$ cat config.mk
export PLATFORM = asap7
export DESIGN_NAME = frame_reader
export DESIGN_NICKNAME = d
export VERILOG_FILES = /design/src/rtl/frame_reader_pkg.sv /design/src/rtl/frame_reader_pixel_tick_gen.sv /design/src/rtl/frame_reader.sv
export SDC_FILE = /design/constraint.sdc
export NUM_CORES = 1
export LEC_CHECK = 0
export BUFFER_PORTS_ARGS = -buffer_cell BUFx3_ASAP7_75t_R
export CAP_MARGIN = 10
export CORE_MARGIN = 1
export CORE_UTILIZATION = 45
export CORNER = BC
export DETAILED_ROUTE_END_ITERATION = 16
export PLACE_DENSITY = 0.74
export SLEW_MARGIN = 20
export SYNTH_ARGS = -nofsm -noshare
export SYNTH_HDL_FRONTEND = slang
export SYNTH_SLANG_ARGS = --single-unit
$ cat constraint.sdc
# times in ps, capacitances in fF
create_clock -name clk -period 270 [get_ports clk]
set_input_delay 54 -clock clk [delete_from_list [all_inputs] [get_ports clk]]
set_output_delay 54 -clock clk [all_outputs]
set_load 0.5 [all_outputs]
$ cat src/rtl/frame_reader_pkg.sv
// Shared definitions for the frame reader.
// Holds the raster totals, the reader state encoding and the default pixel type.
package frame_reader_pkg;

  // Full raster size, visible plus blanking.
  localparam int H_TOTAL     = 800;
  localparam int V_TOTAL     = 525;

  // Default colour depth per channel.
  localparam int DEF_COLOR_W = 6;

  typedef enum logic [0:0] {
    SYNC = 1'b0,
    RUN  = 1'b1
  } state_t;

  typedef logic [3*DEF_COLOR_W-1:0] rgb_t;

endpackage

$ cat src/rtl/frame_reader_pixel_tick_gen.sv
// pixel_tick_gen: brings the asynchronous VGA pixel clock into the clk domain
// and produces a one-clk tick after each of its rising edges.
// Ports:
//   clk       in   system clock
//   reset     in   synchronous, active-high; clears all flops
//   pixel_clk in   VGA pixel clock, sampled as data
//   tick      out  1-clk pulse, 2 clk after a pixel_clk rising edge
module pixel_tick_gen (
  input  logic clk,
  input  logic reset,
  input  logic pixel_clk,
  output logic tick
);

  // sync[0], sync[1] form the synchroniser; sync[2] is the edge-detect history.
  logic [2:0] sync;

  // Shift the sampled pixel clock through the synchroniser chain.
  always_ff @(posedge clk) begin
    if (reset) begin
      sync <= 3'b000;
    end else begin
      sync <= {sync[1:0], pixel_clk};
    end
  end

  assign tick = sync[1] & ~sync[2];

endmodule

$ cat src/rtl/frame_reader.sv
// frame_reader: streams a stored image from a double-banked frame-buffer BRAM
// in step with the VGA raster, placing it at a fixed offset inside the visible
// area and filling the remainder with a border colour.
// Ports:
//   clk, reset    system clock, synchronous active-high reset
//   pixel_clk     VGA pixel clock, sampled only
//   x, y          VGA raster counters
//   r_data        BRAM read data
//   bank_req      pulse: swap the displayed bank at the next frame start
//   border_rgb    colour for visible pixels outside the image
//   r_address     {bank, pixel address} to the BRAM
//   raw_rgb       registered pixel colour
//   bank_active   bank currently displayed
//   frame_start   1-clk pulse on each frame-start tick
//   frame_err     sticky: a frame ended with the pixel address not at 0
module frame_reader
  import frame_reader_pkg::*;
#(
  parameter int H_SIZE   = 607,
  parameter int V_SIZE   = 455,
  parameter int H_OFFSET = 16,
  parameter int V_OFFSET = 12,
  parameter int H_ACTIVE = 640,
  parameter int V_ACTIVE = 480,
  parameter int COLOR_W  = DEF_COLOR_W,
  parameter int ADDR_W   = 19
) (
  input  logic                 clk,
  input  logic                 reset,
  input  logic                 pixel_clk,
  input  logic [9:0]           x,
  input  logic [9:0]           y,
  input  logic [3*COLOR_W-1:0] r_data,
  input  logic                 bank_req,
  input  logic [3*COLOR_W-1:0] border_rgb,
  output logic [ADDR_W:0]      r_address,
  output logic [3*COLOR_W-1:0] raw_rgb,
  output logic                 bank_active,
  output logic                 frame_start,
  output logic                 frame_err
);

  localparam logic [9:0] X_FIRST = 10'(H_OFFSET);
  localparam logic [9:0] X_END   = 10'(H_OFFSET + H_SIZE);
  localparam logic [9:0] Y_FIRST = 10'(V_OFFSET);
  localparam logic [9:0] Y_END   = 10'(V_OFFSET + V_SIZE);
  localparam logic [9:0] X_VIS   = 10'(H_ACTIVE);
  localparam logic [9:0] Y_VIS   = 10'(V_ACTIVE);
  localparam logic [9:0] X_LAST  = 10'(H_TOTAL - 1);
  localparam logic [9:0] Y_LAST  = 10'(V_TOTAL - 1);

  localparam logic [ADDR_W-1:0]    ADDR_LAST = ADDR_W'(H_SIZE * V_SIZE - 1);
  localparam logic [ADDR_W-1:0]    ADDR_ZERO = {ADDR_W{1'b0}};
  localparam logic [ADDR_W-1:0]    ADDR_ONE  = {{(ADDR_W-1){1'b0}}, 1'b1};
  localparam logic [3*COLOR_W-1:0] RGB_ZERO  = {(3*COLOR_W){1'b0}};

  if (H_OFFSET + H_SIZE > H_ACTIVE) begin : g_h_fit_check
    $error("frame_reader: image does not fit horizontally in the visible area");
  end
  if (V_OFFSET + V_SIZE > V_ACTIVE) begin : g_v_fit_check
    $error("frame_reader: image does not fit vertically in the visible area");
  end
  if ((64'd1 << ADDR_W) < 64'(H_SIZE * V_SIZE)) begin : g_addr_fit_check
    $error("frame_reader: ADDR_W too small for the image");
  end

  logic                 tick;
  state_t               state;
  state_t               state_next;
  logic [ADDR_W-1:0]    addr;
  logic [ADDR_W-1:0]    addr_next;
  logic                 addr_hold;
  logic                 addr_hold_next;
  logic [3*COLOR_W-1:0] rgb_next;
  logic                 pending;
  logic                 fs;
  logic                 in_image;
  logic                 visible;

  pixel_tick_gen u_tick (
    .clk       (clk),
    .reset     (reset),
    .pixel_clk (pixel_clk),
    .tick      (tick)
  );

  assign fs       = tick && (x == X_LAST) && (y == Y_LAST);
  assign in_image = (x >= X_FIRST) && (x < X_END) && (y >= Y_FIRST) && (y < Y_END);
  assign visible  = (x < X_VIS) && (y < Y_VIS);

  assign r_address = {bank_active, addr};

  // State register.
  always_ff @(posedge clk) begin
    if (reset) begin
      state <= SYNC;
    end else begin
      state <= state_next;
    end
  end

  // Next state: any frame-start tick puts the reader in RUN.
  always_comb begin
    state_next = state;
    case (state)
      SYNC: begin
        if (fs) begin
          state_next = RUN;
        end else begin
          state_next = SYNC;
        end
      end
      RUN:     state_next = RUN;
      default: state_next = SYNC;
    endcase
  end

  // Output decode: next colour and address for this tick.
  always_comb begin
    rgb_next       = raw_rgb;
    addr_next      = addr;
    addr_hold_next = addr_hold;
    if (fs) begin
      // The frame-start pixel sits in blanking, so the colour is black.
      rgb_next       = RGB_ZERO;
      addr_next      = ADDR_ZERO;
      addr_hold_next = 1'b0;
    end else if (tick && (state == RUN)) begin
      if (in_image) begin
        rgb_next = r_data;
        // After the last image pixel the address parks at 0 until the next frame.
        if (addr_hold) begin
          addr_next = addr;
        end else if (addr == ADDR_LAST) begin
          addr_next      = ADDR_ZERO;
          addr_hold_next = 1'b1;
        end else begin
          addr_next = addr + ADDR_ONE;
        end
      end else if (visible) begin
        rgb_next = border_rgb;
      end else begin
        rgb_next = RGB_ZERO;
      end
    end else begin
      rgb_next = raw_rgb;
    end
  end

  // Datapath registers: colour, pixel address and its park flag.
  always_ff @(posedge clk) begin
    if (reset) begin
      raw_rgb   <= RGB_ZERO;
      addr      <= ADDR_ZERO;
      addr_hold <= 1'b0;
    end else begin
      raw_rgb   <= rgb_next;
      addr      <= addr_next;
      addr_hold <= addr_hold_next;
    end
  end

  // Bank swap, frame-start pulse and frame error tracking.
  always_ff @(posedge clk) begin
    if (reset) begin
      bank_active <= 1'b0;
      pending     <= 1'b0;
      frame_start <= 1'b0;
      frame_err   <= 1'b0;
    end else begin
      frame_start <= fs;
      if (fs) begin
        // A request arriving on the frame-start clk is honoured immediately.
        bank_active <= bank_active ^ (pending | bank_req);
        pending     <= 1'b0;
        if ((state == RUN) && (addr != ADDR_ZERO)) begin
          frame_err <= 1'b1;
        end else begin
          frame_err <= frame_err;
        end
      end else if (bank_req) begin
        pending <= 1'b1;
      end else begin
        pending <= pending;
      end
    end
  end

endmodule
==> metrics.txt, run 1 <==
Die ar.=roughly 120 µm²; Cell Area, Synth=35.2 µm²; Total GRT Usage=8.42%; Post-Route WL=797 µm; Largest Register=addr; placed instance area=45.1 µm²; Achievable Freq=4.54 GHz; Post-CTS Resized=0; ANT cells=0; Vias=2927; die width=~11 µm; pwr/cell area=9760 mW/mm²; Synth area leader=DFFHQNx1; Clock transition at path regs=30 ps; flops & latches, synth=46; most frequent cell after synthesis=INVx1; first-pass GRT wire length=1320 µm; Detail Route Antenna Nets=0; Final setup violation count=0; Slew Viols, Final=0; endpoint type of the worst setup path=register; I/O pins=101; DPL Wire Length=about 630 µm; Top FF cell, synth=DFFHQNx1; hold depth=2; share of cells above drive strength 1=46.8%; Clock Tree Root=BUFx2; synthesis-to-layout area growth=30.5%; cts hold-fix bufs=0; Regs by FF count=addr: 19 flops, raw_rgb: 18 flops, u_tick.sync: 3 flops; syn nets=340; CTS Sinks=46; clock buffer count from CTS=5; Post-CTS Setup Inserts=0; clk buf depth=2; Synth cell types=35; Cells after Synth=280; vias in the first global route=2852; drt first pass iters=4; nets=439; critical path arrival=261 ps; Reg area=approximately 13 µm²; Tcrit/Tclk final=81.6%; Max-cap violations=0; WHS=19.4 ps; CP Launch Point=y[5]; Placed Instances=approximately 440; initial detailed-routing violation count=87; post-route insts no fill=444; Reg2Reg Depth=6; dominant cells by area after synthesis=DFFHQNx1, AO222x2, INVx1; status=complete, no violations; vias per cell=6.59; H-tree Lvls=2; largest net degree at the start of global routing=29; die height=10.8 µm; Worst Path Required=a little over 300 ps; worst skew pair latency=41 ps; final hold viol count=0; async set-reset flop share out of synthesis=0%; final core occ=roughly 60%; Yosys warnings=1; most frequent cells after synthesis=INVx1, DFFHQNx1, AND2x2; CTS tree=built; RSZ-0062 raised after global routing=no; type of origin of the critical path=input pin; CP max FO=28; critical path class=input pin to register; register area share after synthesis=38.1%; final instance area=approximately 46 µm²; Worst-Margin Slew=92.5 ps; IO Port Bufs=100; Yosys top cell area share=a little under two fifths; Remaining DRCs=0; core footprint=76.0 µm²; Worst IR Drop VDD=2.57 mV; wire per inst=1.80 µm; HP Start=reset; num rows=32; final setup TNS=0 ps; max reg flops=19; skew final=3.42 ps; area occupied by multi-input gates=between 15 and 20 µm²; FILL cells=451; remaining global-route overflow=0; worst r2r src=u_tick.sync[2]; R2R Setup Slk=60 ps; HP Class=input pin to register; Max-slew headroom=between 70% and 80%; RD Place Congestion=between 0.5 and 0.6; syn avg cell area=0.126 µm²; leakage=31.8 nW; min cycle time layout=220 ps; initial core utilization=46.3%
==> report_power, final <==
| group | total [mW] | internal [mW] | switching, mW |
|---|---|---|---|
| combinational | 0.0452 | 0.0277 | 0.0175 |
| clock | 0.146 | 0.0639 | 0.0824 |
| sequential | 0.257 | 0.256 | 0.000804 |
| total | 0.448 | 0.347 | 0.101 |
==> metrics by stage <==
stage	setup WS, ps	power, mW
after CTS	57.9	0.450
after global placement	9.45	0.312
after detailed placement	8.84	0.312
final	49.8	0.448
after floorplan	42.8	0.282
after global routing	44.8	0.459
==> metal layers <==
| metal | routed length (µm) | GRT usage, % | vias to the layer above |
|---|---|---|---|
| M5 | 54 | 4.27 | 0 |
| M3 | 335 | 14.7 | 204 |
| M4 | 95 | 2.74 | 51 |
| M6 | 0 | 0 | 0 |
| M7 | 0 | 0 | - |
| M2 | 312 | 19.9 | 1488 |
| M1 | - | - | 1184 |
==> cell type report <==
| cell class | instances | share of cell area [%] |
|---|---|---|
| Clock buffer | 8 | 1.71 |
| Inverter | 56 | 5.33 |
| Multi-Input combinational cell | 164 | 39.4 |
| Sequential cell | 46 | 29.2 |
| Tap cell | 64 | 4.06 |
| Timing Repair Buffer | 106 | 20.3 |
==> worst max-delay path, cell delays in order <==
cell and delay [ps]:
BUFx3 12, OR5x1 35, OR5x1 32, OR4x1 45
AND2x6 33, AND5x1 25, AO21x1 15
==> cell families (layout without fill, tap and decap cells) <==
| logic type | count (synthesis) | count (layout) | synth area share (%) |
|---|---|---|---|
| buf+inv | 70 | 170 | 10.5 |
| flops | 46 | 46 | 38.1 |
| simple gates | 102 | 102 | 28.1 |
| compound gates | 59 | 59 | 21.9 |
| xor+xnor | 3 | 3 | 1.37 |
==> path summary, 6_finish.rpt <==
| kind | to |
|---|---|
| max | addr[15] |
| min | frame_err |
| max reg2reg | addr[16] |
| min reg2reg | u_tick.sync[1] |
==> layout by cell type (no fill, tap or decap), drive strengths merged <==
master,n
AOI21,8
OA21,10
AO221,1
INV,56
AO21,12
AOI211,2
AND4,8
AO222,18
AND3,11
AND5,6
AND2,22
NAND3,1
OR5,3
OAI21,3
XNOR2,3
OR4,11
OR2,4
NOR2,10
AOI221,1
DFFHQN,46
AOI22,1
NAND2,9
OR3,15
OA211,3
BUF,114
NOR3,2
No activity file was read; power rests on OpenSTA's default activity.
==> inputs of run 2 (changes only) <==
ABC_AREA = 1   (was default)
clock period = 200 ps   (was 270 ps; I/O delays follow)
==> metrics.txt, run 2 <==
status=complete, no violations; vias in the first global route=3693; wire per inst=1.56 µm; Synth area leader=DFFHQNx1; min cycle time layout=190 ps; Die ar.=between 100 and 150 µm²; Slew Viols, Final=0; skew final=~5.5 ps; nets=584; Max-slew headroom=81.8%; async set-reset flop share out of synthesis=0%; Tcrit/Tclk final=between 90% and 100%; CTS Sinks=46; RSZ-0062 raised after global routing=no; Yosys warnings=1; RD Place Congestion=around 0.53; Remaining DRCs=0; Regs by FF count=addr: 19 flops, raw_rgb: 18 flops, u_tick.sync: 3 flops; Detail Route Antenna Nets=0; CP max stage delay=53 ps; die height=12.2 µm; ANT cells=0; Clock transition at path regs=about 36 ps; initial detailed-routing violation count=65; clock buffer count from CTS=5; Worst-Margin Slew=roughly 58 ps; vias per cell=6.03; Worst Path Required=234 ps; most frequent cell after synthesis=AOI21x1; HP Class=input pin to register; clk buf depth=2; endpoint type of the worst setup path=register; Yosys top cell area share=between 20% and 30%; Cell Area, Synth=between 40 and 50 µm²; Buf/Inv on CP=2; H-tree Lvls=2; CP Launch Point=addr[2]; Place WS=1.42 ps; final setup TNS=0 ps; first-pass GRT wire length=around 1600 µm; Final setup violation count=0; CP most frequent cell=NAND2x1; Worst Setup Slack, final=around 9.8 ps; core footprint=101 µm²; CP max-delay cell=DFFHQNx1; Post-CTS Setup Inserts=0; Cells after Synth=401; die width=12.2 µm; DPL Wire Length=794 µm; worst r2r src=addr[2]; total power=between 600 and 700 µW; type of origin of the critical path=register; flops & latches, synth=46; register area share after synthesis=between 20% and 30%; leakage=43.2 nW; Worst IR Drop VDD=3.94 mV; most frequent cells after synthesis=AOI21x1, NAND2x1, NOR2x1; syn nets=461; Top FF cell, synth=DFFHQNx1; initial core utilization=a little under half; Total GRT Usage=about 8.0%; worst skew pair latency=43 ps; CTS tree=built; remaining global-route overflow=0; largest net degree at the start of global routing=22; Max-cap violations=0; critical path arrival=224 ps; pwr/cell area=11000 mW/mm²; WHS=3.54 ps; synthesis-to-layout area growth=29.4%; commonest non-fill, non-tap cells in the layout=BUFx3, AOI21x1, NAND2x1; Achievable Freq=5.26 GHz; final hold viol count=0; IO Port Bufs=100; critical path class=register to register; final core occ=between 60% and 70%; max reg flops=19; syn avg cell area=0.117 µm²; Post-Route WL=a little over 900 µm; drt first pass iters=3; Synth cell types=25; Critical Path, Cell by Cell=INVx2 > NAND2x1 > NOR3x1 > BUFx3 > NAND3x1 > OAI21x1 > NOR2x1 > NAND2x1 > AOI21x1; HP Start=reset; I/O pins=101; dominant cells by area after synthesis=DFFHQNx1, AOI21x1, NAND2x1; most common cell after layout, fill and taps aside=BUFx3; Largest Register=addr; share of cells above drive strength 1=34.3%; Clock Tree Root=BUFx2; Vias=around 3.6k; CP max FO=5; CP top delay family=simple AND/OR/NAND/NOR gates; num rows=37
-- run 2: worst paths after layout --
check | end | slack, ps | cells past startpoint
setup / recovery | addr[18] | 10 | 9
hold reg to reg | u_tick.sync[1] | 32 | 1
setup reg to reg | addr[18] | 10 | 9
hold / removal | frame_err | 4 | 2
-- run 2: cell families (layout without fill, tap and decap cells) --
kind of cell,count (synthesis),count (layout),synth area share (%)
buf+inv,78,202,9.13
compound gates,93,93,22.8
flops,46,46,28.5
xor+xnor,10,10,3.40
simple gates,174,174,36.1
-- run 2: cell type report --
type / count / area, µm²
clock buffer: 6 / 0.802
tap: 74 / 2.16
timing repair buffer: 130 / 12.0
inverter: 64 / 2.92
clock inverter: 2 / 0.219
multi-input combinational: 277 / 29.5
fill: 577 / 40.5
sequential: 46 / 13.4
-- run 2: power breakdown --
part	switching [mW]	internal, mW	leakage [nW]
clock	0.133	0.111	0.853
sequential	0.000635	0.346	7.67
combinational	0.0380	0.0427	34.7
total	0.171	0.500	43.2
-- run 2: routing by layer --
metal	global-route usage [%]	vias up	routed length (µm)	part of all wire, %
M3	16.3	199	453	48
M7	0	-	0	0
M5	3.23	0	53	5.7
M4	3.56	53	99	11
M2	16.2	1856	328	35
M6	0	0	0	0
M1	-	1504	-	-
-- run 2: timing repair --
item | in CTS | in global routing
resized for setup | 0 | 4
endpoints found under the hold margin | 0 | 0
setup endpoints to repair | 0 | 5
hold buffers | 0 | 0
-- run 2: metrics by stage --
step                area (µm²)  std cells
CTS                       60.8        599
global route              60.9        599
floorplan                 47.1        401
global placement          59.8        591
finish                    60.9        599
detailed placement        59.8        591
==> inputs of run 3 (changes only) <==
PLACE_DENSITY = 0.71   (was 0.74)
clock period = 175 ps   (was 200 ps; I/O delays follow)
==> metrics.txt, run 3 (synthesis results as in run 2) <==
Tcrit/Tclk final=108%; vias in the first global route=3850; CP top delay family=simple AND/OR/NAND/NOR gates; final instance area=68.8 µm²; Achievable Freq=5.29 GHz; initial core utilization=46.4%; Largest Register=addr; remaining global-route overflow=0; H-tree Lvls=2; vias per cell=5.80; Worst IR Drop VDD=6.55 mV; CP max-delay cell=DFFHQNx2; IO Port Bufs=100; post-route insts no fill=668; initial detailed-routing violation count=43; critical path class=register to register; Clock Tree Root=BUFx2; pwr/cell area=11400 mW/mm²; Post-Route WL=1030 µm; Total GRT Usage=between 8 and 9%; Regs by FF count=addr: 19 flops, raw_rgb: 18 flops, u_tick.sync: 3 flops; clk buf depth=2; skew final=5.07 ps; ANT cells=0; core footprint=101 µm²; Worst-Margin Slew=68.3 ps; most common cell after layout, fill and taps aside=BUFx3; HP Class=input pin to register; Detail Route Antenna Nets=0; endpoint type of the worst setup path=register; die height=between 10 and 15 µm; Max-slew headroom=between 70% and 80%; leakage=between 50 and 60 nW; final core occ=67.9%; Slew Viols, Final=0; Worst Path Required=208 ps; DPL Wire Length=approximately 810 µm; RD Place Congestion=0.558; worst skew pair latency=between 40 and 50 ps; Final setup violation count=16; failing checks=setup timing; die width=~12 µm; status=finished, violations left; final hold viol count=0; share of cells above drive strength 1=46.8%; clock buffer count from CTS=5; wire per inst=1.54 µm; Placed Instances=about 600; nets=653; Die ar.=approximately 150 µm²; Reg area=13.5 µm²; type of origin of the critical path=register; first-pass GRT wire length=1660 µm; I/O pins=101; Worst Setup Slack, final=-14.1 ps; min cycle time layout=189 ps; drt first pass iters=2; CP max FO=7; placed instance area=63.0 µm²; Remaining DRCs=0; synthesis-to-layout area growth=46.1%; Vias=about 3.9k; RSZ-0062 raised after global routing=yes; Clock transition at path regs=39 ps; CP max stage delay=55 ps; Max-cap violations=0; max reg flops=19; Critical Path, Cell by Cell=NAND2x1 > INVx1 > AND2x2 > AND2x4 > NAND2x2 > INVx3 > AOI21x1 > NAND2x2 > AOI21x1; CTS Sinks=46; CTS tree=built; commonest non-fill, non-tap cells in the layout=BUFx3, AOI21x1, NOR2x1; FILL cells=553; Buf/Inv on CP=2; critical path arrival=around 220 ps; largest net degree at the start of global routing=22; area occupied by multi-input gates=just over 30 µm²; total power=783 µW; num rows=37
-- run 3: repair_timing --
item / CTS / global route
endpoints found under the hold margin: 5 / 10
gates resized for setup: 4 / 27
hold buffers: 3 / 13
pin swaps: 7 / 17
setup endpoints to repair: 21 / 44
setup buffers: 12 / 17
gates cloned: 0 / 1
-- run 3: final timing paths --
path	start	endpoint	slack [ps]	cells after the start
max	addr[1]	addr[9]	-14	9
min	border_rgb[15]	raw_rgb[15]	2	3
max reg2reg	addr[1]	addr[9]	-14	9
min reg2reg	u_tick.sync[0]	u_tick.sync[1]	32	1
-- run 3: metrics by stage --
stage / setup TNS, ps / worst slack [ps] / hold WS [ps]
5_1_grt: -277 / -22.7 / 0.193
4_1_cts: -57.7 / -11.2 / 1.04
6_report: -114 / -14.1 / 1.54
2_1_floorplan: -271 / -11.2 / 29.7
3_5_place_dp: -599 / -18.1 / 30.4
3_3_place_gp: -543 / -17.0 / 30.1
-- run 3: metal layers --
metal	up-vias	global-route usage [%]	wire length, µm
M5	0	3.01	54
M3	168	17.5	514
M2	2000	17.5	389
M6	0	0	0
M1	1639	-	-
M4	69	2.27	70
M7	-	0	0
-- run 3: cell type report --
class / count / share of cell area (%)
clock buffer: 6 / 1.17
inverter: 64 / 4.58
timing repair buffer: 199 / 26.5
multi-input combinational: 277 / 44.7
sequential: 46 / 19.6
clock inverter: 2 / 0.318
tap: 74 / 3.13
-- run 3: power breakdown --
| group | switching (mW) | total, mW | leakage (nW) | internal (mW) |
|---|---|---|---|---|
| clock | 0.155 | 0.282 | 0.853 | 0.127 |
| sequential | 0.000729 | 0.396 | 7.85 | 0.395 |
| combinational | 0.0469 | 0.106 | 44.5 | 0.0585 |
| total | 0.202 | 0.783 | 53.2 | 0.581 |
-- run 3: tightest hold or removal path, delay by kind of cell --
kind	cells	cell delay (ps)
AO/OA/AOI/OAI	2	15
buffers and inverters	1	10
